$ cat config.mk
export PLATFORM = ihp-sg13g2
export DESIGN_NAME = lift_call_dispatcher
export DESIGN_NICKNAME = d
export VERILOG_FILES = /design/src/rtl/lift_pkg.sv /design/src/rtl/lift_call_select.sv /design/src/rtl/lift_call_dispatcher.sv
export SDC_FILE = /design/constraint.sdc
export NUM_CORES = 1
export LEC_CHECK = 0
export BUFFER_PORTS_ARGS = -buffer_cell sg13g2_buf_2
export CORE_AREA = 20 20 83 86
export DETAILED_ROUTE_END_ITERATION = 12
export DIE_AREA = 0 0 103 106
export PLACE_DENSITY = 0.72
export SYNTH_ARGS = -nofsm -noshare
export SYNTH_HDL_FRONTEND = slang
export SYNTH_SLANG_ARGS = --single-unit
$ cat constraint.sdc
create_clock -name clk_i -period 0.9 [get_ports clk_i]
set_clock_uncertainty 0.15 [all_clocks]
set_input_delay 0.09 -clock clk_i [delete_from_list [all_inputs] [get_ports clk_i]]
set_output_delay 0.09 -clock clk_i [all_outputs]
set_load 0.05 [all_outputs]
$ cat src/rtl/lift_pkg.sv
// lift_pkg: shared floor encodings, direction values and dispatcher states for the lift call path.
package lift_pkg;
  localparam int DEF_NUM_FLOORS = 3;
  localparam logic [2:0] FLOOR_0 = 3'b001;
  localparam logic [2:0] FLOOR_1 = 3'b010;
  localparam logic [2:0] FLOOR_2 = 3'b100;
  localparam logic DIR_UP = 1'b1;
  localparam logic DIR_DOWN = 1'b0;
  typedef enum logic [1:0] {IDLE, SERVE, DOOR_HOLD, FAULT} state_t;
endpackage

$ cat src/rtl/lift_call_select.sv
// lift_call_select: combinational SCAN picker returning the next one-hot target and travel direction.
module lift_call_select #(
  parameter int NUM_FLOORS = 3
) (
  input  logic [NUM_FLOORS-1:0] pending,
  input  logic [NUM_FLOORS-1:0] cur_floor,
  input  logic                  dir,
  output logic [NUM_FLOORS-1:0] target,
  output logic                  new_dir,
  output logic                  found
);
  import lift_pkg::*;
  logic [NUM_FLOORS-1:0] above, below, near_up, near_dn;
  logic hit, use_up;
  always_comb begin
    above = '0;
    below = '0;
    near_up = '0;
    near_dn = '0;
    hit = 1'b0;
    for (int i = 0; i < NUM_FLOORS; i++) begin
      below[i] = pending[i] & ~hit & ~cur_floor[i];
      above[i] = pending[i] & hit;
      hit = hit | cur_floor[i];
    end
    // ascending overwrite keeps the highest below; descending keeps the lowest above
    for (int i = 0; i < NUM_FLOORS; i++) begin
      if (below[i]) near_dn = NUM_FLOORS'(1) << i;
      if (above[NUM_FLOORS-1-i]) near_up = NUM_FLOORS'(1) << (NUM_FLOORS-1-i);
    end
    use_up = (dir == DIR_UP) ? |above : ~|below;
    target = use_up ? near_up : near_dn;
    new_dir = use_up ? DIR_UP : DIR_DOWN;
    found = |(above | below);
  end
endmodule

$ cat src/rtl/lift_call_dispatcher.sv
// lift_call_dispatcher: latches floor calls, dispatches them in SCAN order and guards each request with a watchdog.
// Optional LIFT_TRIP_CNT_EN adds a saturating trip_count_o of accepted completions.
module lift_call_dispatcher #(
  parameter int NUM_FLOORS       = lift_pkg::DEF_NUM_FLOORS,
  parameter int DOOR_HOLD_CYCLES = 4,
  parameter int TIMEOUT_CYCLES   = 64
) (
  input  logic                  clk_i,
  input  logic                  rst_i,
  input  logic [NUM_FLOORS-1:0] call_btn_i,
  input  logic [NUM_FLOORS-1:0] out_current_floor,
  input  logic                  complete,
  output logic [NUM_FLOORS-1:0] request_floor,
  output logic                  req_valid,
  output logic                  over_time,
  output logic [NUM_FLOORS-1:0] pending_o,
  output logic                  busy_o
`ifdef LIFT_TRIP_CNT_EN
  , output logic [15:0]         trip_count_o
`endif
);
  import lift_pkg::*;
  localparam int WD_W = (TIMEOUT_CYCLES > 1) ? $clog2(TIMEOUT_CYCLES) : 1;
  localparam int HOLD_W = (DOOR_HOLD_CYCLES > 1) ? $clog2(DOOR_HOLD_CYCLES) : 1;
  state_t state, state_n;
  logic [NUM_FLOORS-1:0] pending_r, target_r, sel_target, clr;
  logic dir_r, sel_dir, sel_found;
  logic [WD_W-1:0] wd_r;
  logic [HOLD_W-1:0] hold_r;
  logic dispatch, accept, timeout, hold_done, at_cur_call;

  lift_call_select #(.NUM_FLOORS(NUM_FLOORS)) u_select (
    .pending   (pending_r),
    .cur_floor (out_current_floor),
    .dir       (dir_r),
    .target    (sel_target),
    .new_dir   (sel_dir),
    .found     (sel_found)
  );

  always_comb begin
    dispatch = (state == IDLE) && $onehot(out_current_floor) && sel_found;
    accept = (state == SERVE) && complete && (out_current_floor == target_r);
    timeout = (state == SERVE) && (wd_r == WD_W'(TIMEOUT_CYCLES - 1));
    hold_done = hold_r == HOLD_W'(DOOR_HOLD_CYCLES - 1);
    at_cur_call = |(call_btn_i & out_current_floor);
    // calls at the floor the car is parked on are absorbed rather than dispatched
    clr = (accept ? target_r : '0) |
          (((state == IDLE) || (state == DOOR_HOLD)) ? out_current_floor : '0);
    state_n = state;
    unique case (state)
      IDLE:      state_n = dispatch ? SERVE : IDLE;
      SERVE:     state_n = accept ? DOOR_HOLD : (timeout ? FAULT : SERVE);
      DOOR_HOLD: state_n = (hold_done && !at_cur_call) ? IDLE : DOOR_HOLD;
      default:   state_n = FAULT;
    endcase
    request_floor = (state == SERVE) ? target_r : '0;
    req_valid = state == SERVE;
    over_time = state == FAULT;
    busy_o = (state == SERVE) || (state == DOOR_HOLD);
    pending_o = pending_r;
  end

  always_ff @(posedge clk_i) begin
    if (!rst_i) begin
      state <= IDLE;
      pending_r <= '0;
      target_r <= '0;
      dir_r <= DIR_UP;
      wd_r <= '0;
      hold_r <= '0;
    end else begin
      state <= state_n;
      pending_r <= (pending_r | call_btn_i) & ~clr;
      if (dispatch) begin
        target_r <= sel_target;
        dir_r <= sel_dir;
      end
      wd_r <= ((state == SERVE) && !accept) ? wd_r + WD_W'(1) : '0;
      hold_r <= ((state == DOOR_HOLD) && !hold_done && !at_cur_call) ? hold_r + HOLD_W'(1) : '0;
    end
  end

`ifdef LIFT_TRIP_CNT_EN
  always_ff @(posedge clk_i) begin
    if (!rst_i) trip_count_o <= '0;
    else if (accept && (trip_count_o != 16'hFFFF)) trip_count_o <= trip_count_o + 16'd1;
  end
`endif
endmodule

==> results, run 1 <==
- The min-delay analysis places its worst path in the category input port to register.
- The max-slew violation count was 0.
- For this design the static power due to leakage is 84.2 nW.
- The max-slew headroom at the worst pin is 91.9%.
- The detailed router's first-iteration violation count is 86.
- The count of H-tree levels built during CTS is 2.
- The die covers 10900 sq um.
- The clock latency on the worst-skew pair is 0.19 ns.
- For this run, the number of Yosys warnings is 1.
- A synthesized cell averages 15.7 sq um.
- Counting the buffers created by CTS gives 5.
- The sum of internal, switching and leakage power is 1.68 mW.
- Setup repair after global routing could not meet its margin everywhere.
- The number of antenna diodes in the final layout is 0.
- The row count is 16.
- After layout, the worst setup slack is -0.218 ns.
- The number of max-fanout violations in the final report is 0.
- The clock tree root buffer cell is buf_2.
- The required time of the critical path is 0.81 ns.
- The worst setup path is of the register to register kind.
- The flow ran to the end, but the final reports show violations.
- Summed over all layers, the routed wires come to 4270 um.
- The via count is 1110.
- The number of antenna violations at the first check in global routing was 0.
- Setup violations remaining at the end of the flow were counted as 24.
- The detailed placement HPWL is 3140 um.
- At the end of routability-driven placement, the weighted congestion stood at 0.470.
- The kind of start point of the critical path is a register.
- The starting density of the core is 48.7%.
- The synthesized flop and latch total is 17.
- In this run the tool buffered the top-level ports with 17 buffer cells.
- The most common flop cell mapped by yosys is dfrbpq_1.
- The power density relative to cell area is 598 nW/um^2.
- The sum of routed wire segments on Metal2 is 2470 um.
- The total routing resource utilization after global routing is 5.76%.
- At the end of the flow, the number of nets in the layout was 216.
- The flow inserted 0 tap cells.
- The checks that failed: setup timing.
- The final hold violation count is 0.
- The layout overhead on the synthesized area is 53.4%.
- The number of max-cap violations is 0.
- The fmax is 895 MHz.
- From left edge to right edge, the die measures 103 um.
- Summed over all layers, the global routing overflow is 0.
- Leaving out fill and tap cells, the most frequent cell in the layout is buf_1.
- The clock net sink count is 17.
- Fill cells in the final layout number 162.
- The mean routed wirelength per cell is 20.5 um.
- Leaving out fill and tap cells, the most frequent cells in the layout are buf_1, buf_2, tiehi.
- The count of buffer and inverter cells on the critical path is 2.
- The signal on the critical path passes through xnor2_1 -> nand4_1 -> buf_1 -> nor2_2 -> buf_2 -> a21oi_2.
- The element type at the critical path end is a register.
- At the worst endpoint, the arrival time is 1.03 ns.
- Pin placement for this block handled 18 I/O pins.
- The die extent in y is 106 um.
- The post-synthesis cell count is 117.
- Entering global routing, the biggest net connects 8 pins.
- For this run, the detailed router's first-pass iteration total came to 4.
- The count of unique library cells instantiated by Yosys is 27.
- The wire length of the first global-routing pass is 6750 um.
- The worst-case IR drop observed on VDD is 3.92 mV.
- The area inside the core boundary is 3770 sq um.
- The delay of the slowest critical-path stage is 0.21 ns.
- The TritonCTS clock tree is built.
- The count of nets left with antenna violations once routing finished came out at 0.
- The portion of the clock cycle consumed by the worst path in the final layout is 124%.
- The maximum fanout along the worst path is 2.
- For the pin with the worst max-slew slack, the measured transition is 0.202 ns.
- For this run, design rule violations remaining after detail routing come to 0.
- The cell family contributing the most delay on the critical path is simple AND/OR/NAND/NOR gates.
- The number of global-route vias before repair is 1142.
- The synthesized netlist occupies a cell area of 1840 sq um.
- Detailed routing placed a total of 168 um of wire on Metal4.
- The worst hold-check slack is 0.0241 ns.
- Counting I/O delays and the setup requirement, the final critical path takes 1.12 ns.
- The Metal3 routed wirelength is 1620 um.
- The clock input transition at the sequential cells of the worst setup and hold paths is 0.06 ns.
- The post-route netlist has 31.3% of its cells at a drive strength greater than 1.
- Among all stages on the critical path, the largest delay is contributed by dfrbpq_2.
- The ratio of routed vias to standard cells is 5.34.
- The share of the Yosys chip area taken by registers is 45.4%.
- The longest clock path from root to sink contains 2 buffers.
cell families (layout without fill, tap and decap cells):
logic type	Yosys count	in the layout	share of synthesized area, %
multiplexers	4	4	4.05
flip-flops	17	17	45.4
AND/OR/NAND/NOR	46	46	21.9
other	1	17	0.395
AO/OA/AOI/OAI	25	25	13.2
XOR/XNOR	11	11	8.70
buffers and inverters	13	88	6.32
timing repair:
action	in CTS	in global routing
endpoints found under the hold margin	7	0
endpoints found under the setup margin	23	26
setup buffers	6	5
hold buffers	4	0
pin swaps	10	10
gates resized for setup	31	11
where the power goes:
group	internal (mW)	total [mW]	switching, mW
Sequential	1.04	1.05	0.0133
Clock	0.120	0.294	0.174
Combinational	0.167	0.335	0.169
Total	1.33	1.68	0.356
stage by stage:
step	utilization (%)	setup slack, ns	std cells	setup TNS [ns]	cell area (sq um)
finish	74.6	-0.218	208	-3.07	2820
global route	74.6	-0.277	208	-4.38	2820
CTS	72.2	-0.183	204	-2.83	2720
detailed placement	62.7	-0.179	186	-1.81	2370
global placement	62.7	-0.145	186	-1.45	2370
floorplan	-	-0.220	133	-0.892	1980
metal layers:
metal	up-vias	global-route usage, %	part of all wire (%)
Metal4	4	0.184	3.9
Metal5	-	0	0.21
Metal2	498	16.0	58
Metal3	39	8.10	38
Metal1	569	-	-
path summary, 6_finish.rpt:
kind                                            from           end  slack (ns)  cells after the start
worst max register to register           target_r[1]  pending_o[2]       -0.22                      6
worst max-delay path                     target_r[1]  pending_o[2]       -0.22                      6
worst min register to register             hold_r[0]     hold_r[0]        0.14                      1
worst min-delay path            out_current_floor[0]  pending_o[0]        0.02                      3
flip-flops by register name, indices dropped and copies added (netlist names):
signal     flops
wd_r           6
state          2
pending_o      3
hold_r         2
dir_r          1
target_r       3
cells in the mapped netlist, types with 3 or more instances:
cell type / number / area [sq um]
a21oi_1: 12 / 109
and2_1: 7 / 63.5
dfrbpq_1: 17 / 833
inv_1: 10 / 54.4
mux2_1: 3 / 54.4
nand2_1: 6 / 43.5
nand2b_1: 5 / 45.4
nand3_1: 4 / 36.3
nand4_1: 6 / 65.3
nor2_1: 13 / 94.3
o21ai_1: 9 / 81.6
xnor2_1: 8 / 116
xor2_1: 3 / 43.5
worst min-delay path: cells and delay by family:
kind / cells / cell delay [ns]
compound gates: 1 / 0.06
buf+inv: 2 / 0.18
layout make-up:
cell class / instances / area [sq um] / share of cell area (%)
tie: 17 / 123 / 4.38
inverter: 10 / 61.7 / 2.19
multi-input combinational: 86 / 943 / 33.5
clock inverter: 3 / 16.3 / 0.580
timing repair buffer: 70 / 778 / 27.6
clock buffer: 5 / 45.4 / 1.61
sequential: 17 / 847 / 30.1
(Power assumes the default switching activity.)
==> inputs of run 2 (changes only) <==
--- a/config.mk
+++ b/config.mk
@@ -10,6 +10,7 @@
 export DETAILED_ROUTE_END_ITERATION = 12
 export DIE_AREA = 0 0 103 106
 export PLACE_DENSITY = 0.72
+export REMOVE_ABC_BUFFERS = 1
 export SYNTH_ARGS = -nofsm -noshare
 export SYNTH_HDL_FRONTEND = slang
 export SYNTH_SLANG_ARGS = --single-unit
==> constraint.sdc (replaced) <==
create_clock -name clk_i -period 0.9 [get_ports clk_i]
set_clock_uncertainty 0.15 [all_clocks]
set_input_delay 0.09 -clock clk_i [delete_from_list [all_inputs] [get_ports clk_i]]
set_output_delay 0.09 -clock clk_i [all_outputs]
set_load 0.02 [all_outputs]
==> run 2 against run 1 <==
  * Highest routed layer is now Metal4
  * Sequential power about the same
  * Setup slack lost 0.040 ns
  * Critical path type is now register to primary output
  * Global-route usage is essentially flat
  * Via count decreased by 3.4%
  * Fmax is 3.5% lower
  * Flip-flop and latch count unchanged
  * Final area fell by 2.6%
  * Register-to-register slack barely moved
  * The run still ends with setup timing unresolved
  * Die area did not move
  * Non-clock buffer count up 3
  * Cell count rose by 1.4%
  * Critical path depth unchanged
==> results, run 2 (synthesis results as in run 1) <==
- The source of the worst register-to-register timing path is state[0] (was target_r[1]).
- The worst-case clock buffer depth is 2 (unchanged).
- The TritonCTS clock tree is built (unchanged).
- The ratio of routed vias to standard cells was 5.08 (was 5.34).
- The number of well-tap cells placed is 0 (unchanged).
- The final weighted congestion in routability-driven placement was 0.499 (was 0.470).
- The portion of the clock cycle consumed by the worst path in the final layout is 129% (was 124%).
- The count of filler cells inserted in the layout was 184 (was 162).
- The cell family contributing the most delay on the critical path is buffers and inverters (was simple AND/OR/NAND/NOR gates).
- The maximum number of pins on one net before global-route repair came to 8 (unchanged).
- The highest-delay cell along the critical path is dfrbpq_1 (was dfrbpq_2).
- The element type at the critical path end is a primary output (was register).
- The max-slew headroom at the worst pin is 92.8% (was 91.9%).
- The category of the most critical setup path is register to primary output (was register to register).
- The number of routed nets with antenna violations is 0 (unchanged).
- The total routing resource utilization after global routing came to 5.74% (was 5.76%).
- The wire length of the first global-routing pass is 6670 um (was 6750 um).
- The part of the power in registers is 64.0% (was 62.6%).
- Unrepaired setup endpoints after global routing: true (unchanged).
- The hold path startpoint is rst_i (was out_current_floor[0]).
- The footprint of the flip-flops and latches is 840 sq um (was 847 sq um).
- Cells traversed along the worst timing path: buf_2 -> nand2b_1 -> inv_2 -> buf_2 -> and2_2 -> buf_8 (was xnor2_1 -> nand4_1 -> buf_1 -> nor2_2 -> buf_2 -> a21oi_2).
- The mean routed wirelength per cell is 19.9 um (was 20.5 um).
- The startpoint of the worst setup timing path is state[0] (was target_r[1]).
- The die extent in y is 106 um (unchanged).
- The max-slew violation count came to 0 (unchanged).
- The critical path data arrival time is 0.92 ns (was 1.03 ns).
- The number of instances on the worst hold path is 3 (unchanged).
- The worst hold-check slack was 0.0192 ns (was 0.0241 ns).
- The I/O pin count came to 18 (unchanged).
- The share of total power in combinational logic is 17.1% (was 19.9%).
- The reported net switching power is 340 uW (was 356 uW).
- The count of inserted antenna diode cells is 0 (unchanged).
- The terminus of the critical flop-to-flop path is wd_r[5] (was pending_o[2]).
- The power density relative to cell area was 597 nW/um^2 (was 598 nW/um^2).
- The die footprint came to 10900 sq um (unchanged).
- The clock tree root buffer cell was buf_2 (unchanged).
- The count of buffer and inverter cells on the critical path is 4 (was 2).
- The via count is 1072 (was 1110).
- The worst voltage drop across the vdd grid is 4.77 mV (was 3.92 mV).
- The overall overflow remaining after global route is 0 (unchanged).
- The final number of setup-violating endpoints is 24 (unchanged).
- The clock net sink count is 17 (unchanged).
- The total detailed-routing wirelength came to 4210 um (was 4270 um).
- The number of CTS-inserted buffers came to 5 (unchanged).
- The final worst slack is -0.258 ns (was -0.218 ns).
- The detailed router's first-iteration violation count is 67 (was 86).
- The count of H-tree levels built during CTS came to 2 (unchanged).
- The worst hold path endpoint is state[1] (was pending_o[0]).
- The detailed placement HPWL is 3070 um (was 3140 um).
- The quantity of I/O buffers inserted on ports is 17 (unchanged).
- The number of global-route vias before repair was 1074 (was 1142).
- The commonest non-fill, non-tap cell in the layout is buf_1 (unchanged).
- The switching share of total power is 20.7% (was 21.1%).
- The most frequent cell on the critical path is buf_2.
- The area inside the core boundary is 3770 sq um (unchanged).
- The number of cells after detailed placement is 190 (was 186).
- The delay of the slowest critical-path stage is 0.20 ns (was 0.21 ns).
- The number of remaining DRC errors is 0 (unchanged).
- The required time of the critical path is 0.66 ns (was 0.81 ns).
- The starting density of the core is 48.7% (unchanged).
- The minimum clock period after layout is 1.16 ns (was 1.12 ns).
- The sum of negative setup slack is -4.30 ns (was -3.07 ns).
- The number of max-fanout violations in the final report came to 0 (unchanged).
- The type of the worst min-delay path is input port to register (unchanged).
- Outcome: finished with violations (unchanged).
- The footprint of the multi-input gates is 931 sq um (was 943 sq um).
- The clock input transition at the sequential cells of the worst setup and hold paths is 0.07 ns (was 0.06 ns).
- The number of standard cells in the layout, taps in and fillers out came to 211 (was 208).
- The die extent in x is 103 um (unchanged).
- The static leakage came to 82.5 nW (was 84.2 nW).
- The register name with the most flops is wd_r (unchanged).
- The row count is 16 (unchanged).
- The number of antenna violations at the first check in global routing is 0 (unchanged).
- The placement-stage cell area is 2360 sq um (was 2370 sq um).
- The share of layout cells above drive strength 1 is 25.6% (was 31.3%).
- The post-layout net count was 219 (was 216).
- The flip-flop count of the largest register, all copies and words added is 6 (unchanged).
- The number of cells traversed by the worst register-to-register path is 7 (was 6).
- Commonest cells after routing, fill and taps aside: buf_1, buf_2, tiehi (unchanged).
- The setup slack on the worst flop-to-flop path is -0.22 ns (about the same).
- The share of total power in the clock network came to 18.9% (was 17.5%).
- The first-pass iteration count of the detailed router is 4 (unchanged).
- The layout overhead on the synthesized area is 49.4% (was 53.4%).
- Violated checks: setup timing (unchanged).
- The final non-filler cell area is 2740 sq um (was 2820 sq um).
- The number of max-cap violations was 0 (unchanged).
- The slew at the pin closest to its max-slew limit is 0.181 ns (was 0.202 ns).
- The kind of start point of the critical path was a register (unchanged).
- The total internal power is 1.30 mW (was 1.33 mW).
- The clock latency on the worst-skew pair was 0.20 ns (was 0.19 ns).
- The fmax was 864 MHz (was 895 MHz).
- The maximum fanout along the worst path came to 4 (was 2).
- The final hold violation count is 0 (unchanged).
- The sum of internal, switching and leakage power came to 1.64 mW (was 1.68 mW).
run 2: area by class of cell:
| class | instances | area share, % |
|---|---|---|
| Multi-Input combinational cell | 86 | 33.9 |
| Sequential cell | 17 | 30.6 |
| Timing Repair Buffer | 73 | 26.6 |
| Tie cell | 17 | 4.50 |
| Inverter | 10 | 2.12 |
| Clock buffer | 5 | 1.65 |
| Clock inverter | 3 | 0.595 |
run 2: worst max-delay path by stage:
| stage | slack (ns) | cells past startpoint | endpoint |
|---|---|---|---|
| 2_1_floorplan | -0.21 | 5 | dir_r |
| 3_3_place_gp | -0.16 | 5 | target_r[2] |
| 3_5_place_dp | -0.19 | 7 | target_r[2] |
| 4_1_cts | -0.24 | 6 | request_floor[2] |
| 5_1_grt | -0.33 | 6 | request_floor[1] |
| 6_report | -0.26 | 6 | request_floor[2] |
run 2: what timing repair did:
item | 4_1_cts | 5_1_grt
hold buffers | 4 | 0
setup buffers | 4 | 6
pin swaps | 19 | 3
endpoints found under the setup margin | 25 | 26
gates resized for setup | 19 | 16
endpoints found under the hold margin | 6 | 0
run 2: worst reg2reg max path, stage by stage, from the launching register on:
cell      delay, ns
dfrbpq_1       0.20
buf_2          0.08
nand2b_1       0.09
inv_2          0.07
buf_1          0.08
nand3_1        0.14
buf_8          0.13
nor2_2         0.05
run 2: power by group through the flow:
stage               Clock (mW)  Sequential, mW  Combinational (mW)
finish                   0.309            1.05               0.281
CTS                      0.310            1.05               0.244
global route             0.358            1.05               0.308
global placement             0            1.06               0.212
detailed placement           0            1.06               0.218
floorplan                    0            1.07               0.103
run 2: per-layer routing:
metal | GRT usage [%] | wire (um) | vias to the layer above
Metal5 | 0 | 0 | -
Metal4 | 0 | 123 | 0
Metal3 | 8.00 | 1660 | 25
Metal2 | 16.2 | 2420 | 471
Metal1 | - | - | 576
run 2: per-stage QoR:
stage / utilization [%] / setup slack, ns
floorplan: - / -0.214
global placement: 62.6 / -0.160
detailed placement: 62.6 / -0.195
CTS: 69.0 / -0.245
global route: 72.7 / -0.331
finish: 72.7 / -0.258
==> inputs of run 3 (changes only) <==
--- a/config.mk
+++ b/config.mk
@@ -14,3 +14,4 @@
 export SYNTH_ARGS = -nofsm -noshare
 export SYNTH_HDL_FRONTEND = slang
 export SYNTH_SLANG_ARGS = --single-unit
+export TNS_END_PERCENT = 5
==> run 3 against run 2 <==
  * The run still ends with setup timing unresolved
  * Setup slack improved by 0.017 ns
  * Register-to-register slack about the same
  * Flip-flop and latch count unchanged
  * Fmax grew 1.5%
  * Largest cell class unchanged
  * Largest power group unchanged
==> results, run 3 (synthesis results as in run 1) <==
- The overall overflow remaining after global route is 0 (unchanged).
- The max-slew headroom at the worst pin was 93.6% (was 92.8%).
- Cells traversed along the worst timing path: buf_2 -> nand2b_1 -> inv_2 -> buf_2 -> and2_2 -> buf_8 (unchanged).
- The footprint of the multi-input gates is 893 sq um (was 931 sq um).
- The kind of start point of the critical path is a register (unchanged).
- The number of remaining DRC errors is 0 (unchanged).
- The flip-flop count of the largest register, all copies and words added was 6 (unchanged).
- The highest-delay cell along the critical path is dfrbpq_1 (unchanged).
- The static leakage came to 84.9 nW (was 82.5 nW).
- The core utilization of the finished layout came to 69.5% (was 72.7%).
- The worst-case clock buffer depth is 2 (unchanged).
- The power density relative to cell area is 612 nW/um^2 (was 597 nW/um^2).
- The portion of the clock cycle consumed by the worst path in the final layout is 127% (was 129%).
- The post-placement worst setup slack is -0.195 ns (unchanged).
- The via count is 1031 (was 1072).
- The detailed placement HPWL is 3070 um (unchanged).
- The share of total power in combinational logic came to 15.9% (was 17.1%).
- The required time of the critical path is 0.66 ns (about the same).
- The first-pass iteration count of the detailed router came to 4 (unchanged).
- The delay of the slowest critical-path stage came to 0.20 ns (about the same).
- The total detailed-routing wirelength is 3970 um (was 4210 um).
- The total internal power is 1.28 mW (was 1.30 mW).
- The number of global-route vias before repair is 1070 (was 1074).
- The final number of setup-violating endpoints is 24 (unchanged).
- The number of instances on the worst hold path came to 3 (unchanged).
- The clock tree root buffer cell is buf_2 (unchanged).
- The number of CTS-inserted buffers is 5 (unchanged).
- The TritonCTS clock tree is built (unchanged).
- Outcome: finished with violations (unchanged).
- The maximum number of pins on one net before global-route repair is 8 (unchanged).
- The wire length of the first global-routing pass is 6480 um (was 6670 um).
- Violated checks: setup timing (unchanged).
- The die extent in y was 106 um (unchanged).
- The register name with the most flops is wd_r (unchanged).
- The area inside the core boundary is 3770 sq um (unchanged).
- The worst hold path endpoint is state[1] (unchanged).
- The detailed router's first-iteration violation count is 52 (was 67).
- The maximum fanout along the worst path came to 4 (unchanged).
- The number of cells traversed by the worst register-to-register path is 7 (unchanged).
- Commonest cells after routing, fill and taps aside: buf_1, buf_2, tiehi (unchanged).
- The die extent in x is 103 um (unchanged).
- The ratio of routed vias to standard cells is 5.00 (was 5.08).
- The max-slew violation count is 0 (unchanged).
- The I/O pin count was 18 (unchanged).
- The die footprint came to 10900 sq um (unchanged).
- The terminus of the critical flop-to-flop path is wd_r[5] (unchanged).
- The slew at the pin closest to its max-slew limit is 0.159 ns (was 0.181 ns).
- The type of the worst min-delay path is input port to register (unchanged).
- The worst voltage drop across the vdd grid is 4.63 mV (was 4.77 mV).
- The fmax is 876 MHz (was 864 MHz).
- The post-layout net count is 214 (was 219).
- The number of routed nets with antenna violations was 0 (unchanged).
- The number of well-tap cells placed came to 0 (unchanged).
- The row count came to 16 (unchanged).
- The starting density of the core is 48.7% (unchanged).
- The switching share of total power came to 20.0% (was 20.7%).
- The source of the worst register-to-register timing path was state[0] (unchanged).
- The reported net switching power is 321 uW (was 340 uW).
- The clock input transition at the sequential cells of the worst setup and hold paths is 0.07 ns (about the same).
- The count of H-tree levels built during CTS was 2 (unchanged).
- The critical path data arrival time was 0.90 ns (was 0.92 ns).
- The part of the power in registers came to 65.4% (was 64.0%).
- The most frequent cell on the critical path is buf_2 (unchanged).
- The setup slack on the worst flop-to-flop path came to -0.21 ns (was -0.22 ns).
- The quantity of I/O buffers inserted on ports came to 17 (unchanged).
- The footprint of the flip-flops and latches was 840 sq um (unchanged).
- Unrepaired setup endpoints after global routing: true (unchanged).
- The number of antenna violations at the first check in global routing is 0 (unchanged).
- The commonest non-fill, non-tap cell in the layout is buf_1 (unchanged).
- The category of the most critical setup path is register to primary output (unchanged).
- The share of total power in the clock network is 18.7% (was 18.9%).
- The share of layout cells above drive strength 1 is 20.4% (was 25.6%).
- The count of filler cells inserted in the layout is 204 (was 184).
- The number of max-cap violations is 0 (unchanged).
- The total routing resource utilization after global routing came to 5.53% (was 5.74%).
- The final worst slack came to -0.241 ns (was -0.258 ns).
- The number of max-fanout violations in the final report is 0 (unchanged).
- The clock net sink count came to 17 (unchanged).
- The count of inserted antenna diode cells is 0 (unchanged).
- The element type at the critical path end was a primary output (unchanged).
- The hold path startpoint is rst_i (unchanged).
- The clock latency on the worst-skew pair is 0.20 ns (about the same).
- The final hold violation count came to 0 (unchanged).
- The mean routed wirelength per cell is 19.3 um (was 19.9 um).
- The layout overhead on the synthesized area is 42.8% (was 49.4%).
- The minimum clock period after layout is 1.14 ns (was 1.16 ns).
- The final weighted congestion in routability-driven placement is 0.499 (unchanged).
[run 3: changes by cell type in the layout (fill, tap and decap cells not counted)]
cell / change
nor2_1: +7
nor2_2: -7
buf_1: -3
buf_8: -3
a21oi_1: +2
a21oi_2: -2
and2_1: +1
and2_2: -1
buf_2: +1
[run 3: repair_timing]
| item | CTS | global route |
|---|---|---|
| setup buffers | 3 | 1 |
| hold buffers | 4 | 0 |
| endpoints found under the hold margin | 6 | 0 |
| resized for setup | 8 | 11 |
| pin swaps | 9 | 1 |
| endpoints found under the setup margin | 25 | 26 |
[run 3: metal layers]
metal	up-vias	routed length (um)	GRT usage (%)
Metal5	-	0	0
Metal1	567	-	-
Metal3	18	1590	7.83
Metal2	446	2300	15.4
Metal4	0	83	0
[run 3: cell type report]
class                   count  area share, %
multi-input cells          86           34.0
clock inverters             3          0.623
clock buffers               5           1.73
repair buffers             68           24.6
tie cells                  17           4.71
flip-flops and latches     17           32.0
inverters                  10           2.21
[run 3: worst max path at each step]
stage,from,slack (ns),cells after the start,end
final,state[0],-0.24,6,request_floor[2]
after global routing,state[0],-0.30,6,request_floor[1]
after CTS,state[0],-0.24,6,request_floor[2]
after detailed placement,out_current_floor[0],-0.19,7,target_r[2]
after global placement,pending_o[1],-0.16,5,target_r[2]
after floorplan,pending_o[2],-0.21,5,dir_r
[run 3: critical path: cells and delay by family (launching register included)]
family,cells,cell delay (ns)
buf+inv,4,0.30
flops,1,0.20
simple gates,2,0.19
[run 3: power groups by stage]
stage          combinational (mW)  clock [mW]  sequential (mW)
6_report                    0.255       0.300             1.05
5_1_grt                     0.283       0.345             1.05
4_1_cts                     0.239       0.310             1.05
3_5_place_dp                0.218           0             1.06
3_3_place_gp                0.212           0             1.06
2_1_floorplan               0.103           0             1.07
[run 3: per-stage QoR]
step	setup TNS [ns]	cell area (sq um)	total power [mW]	std cells	hold slack, ns
3_3_place_gp	-2.00	2360	1.27	190	0.119
4_1_cts	-3.68	2540	1.60	205	0.00969
2_1_floorplan	-1.64	1890	1.17	130	0.0108
3_5_place_dp	-2.31	2360	1.28	190	0.122
5_1_grt	-5.39	2620	1.68	206	0.0150
6_report	-3.78	2620	1.60	206	0.00925
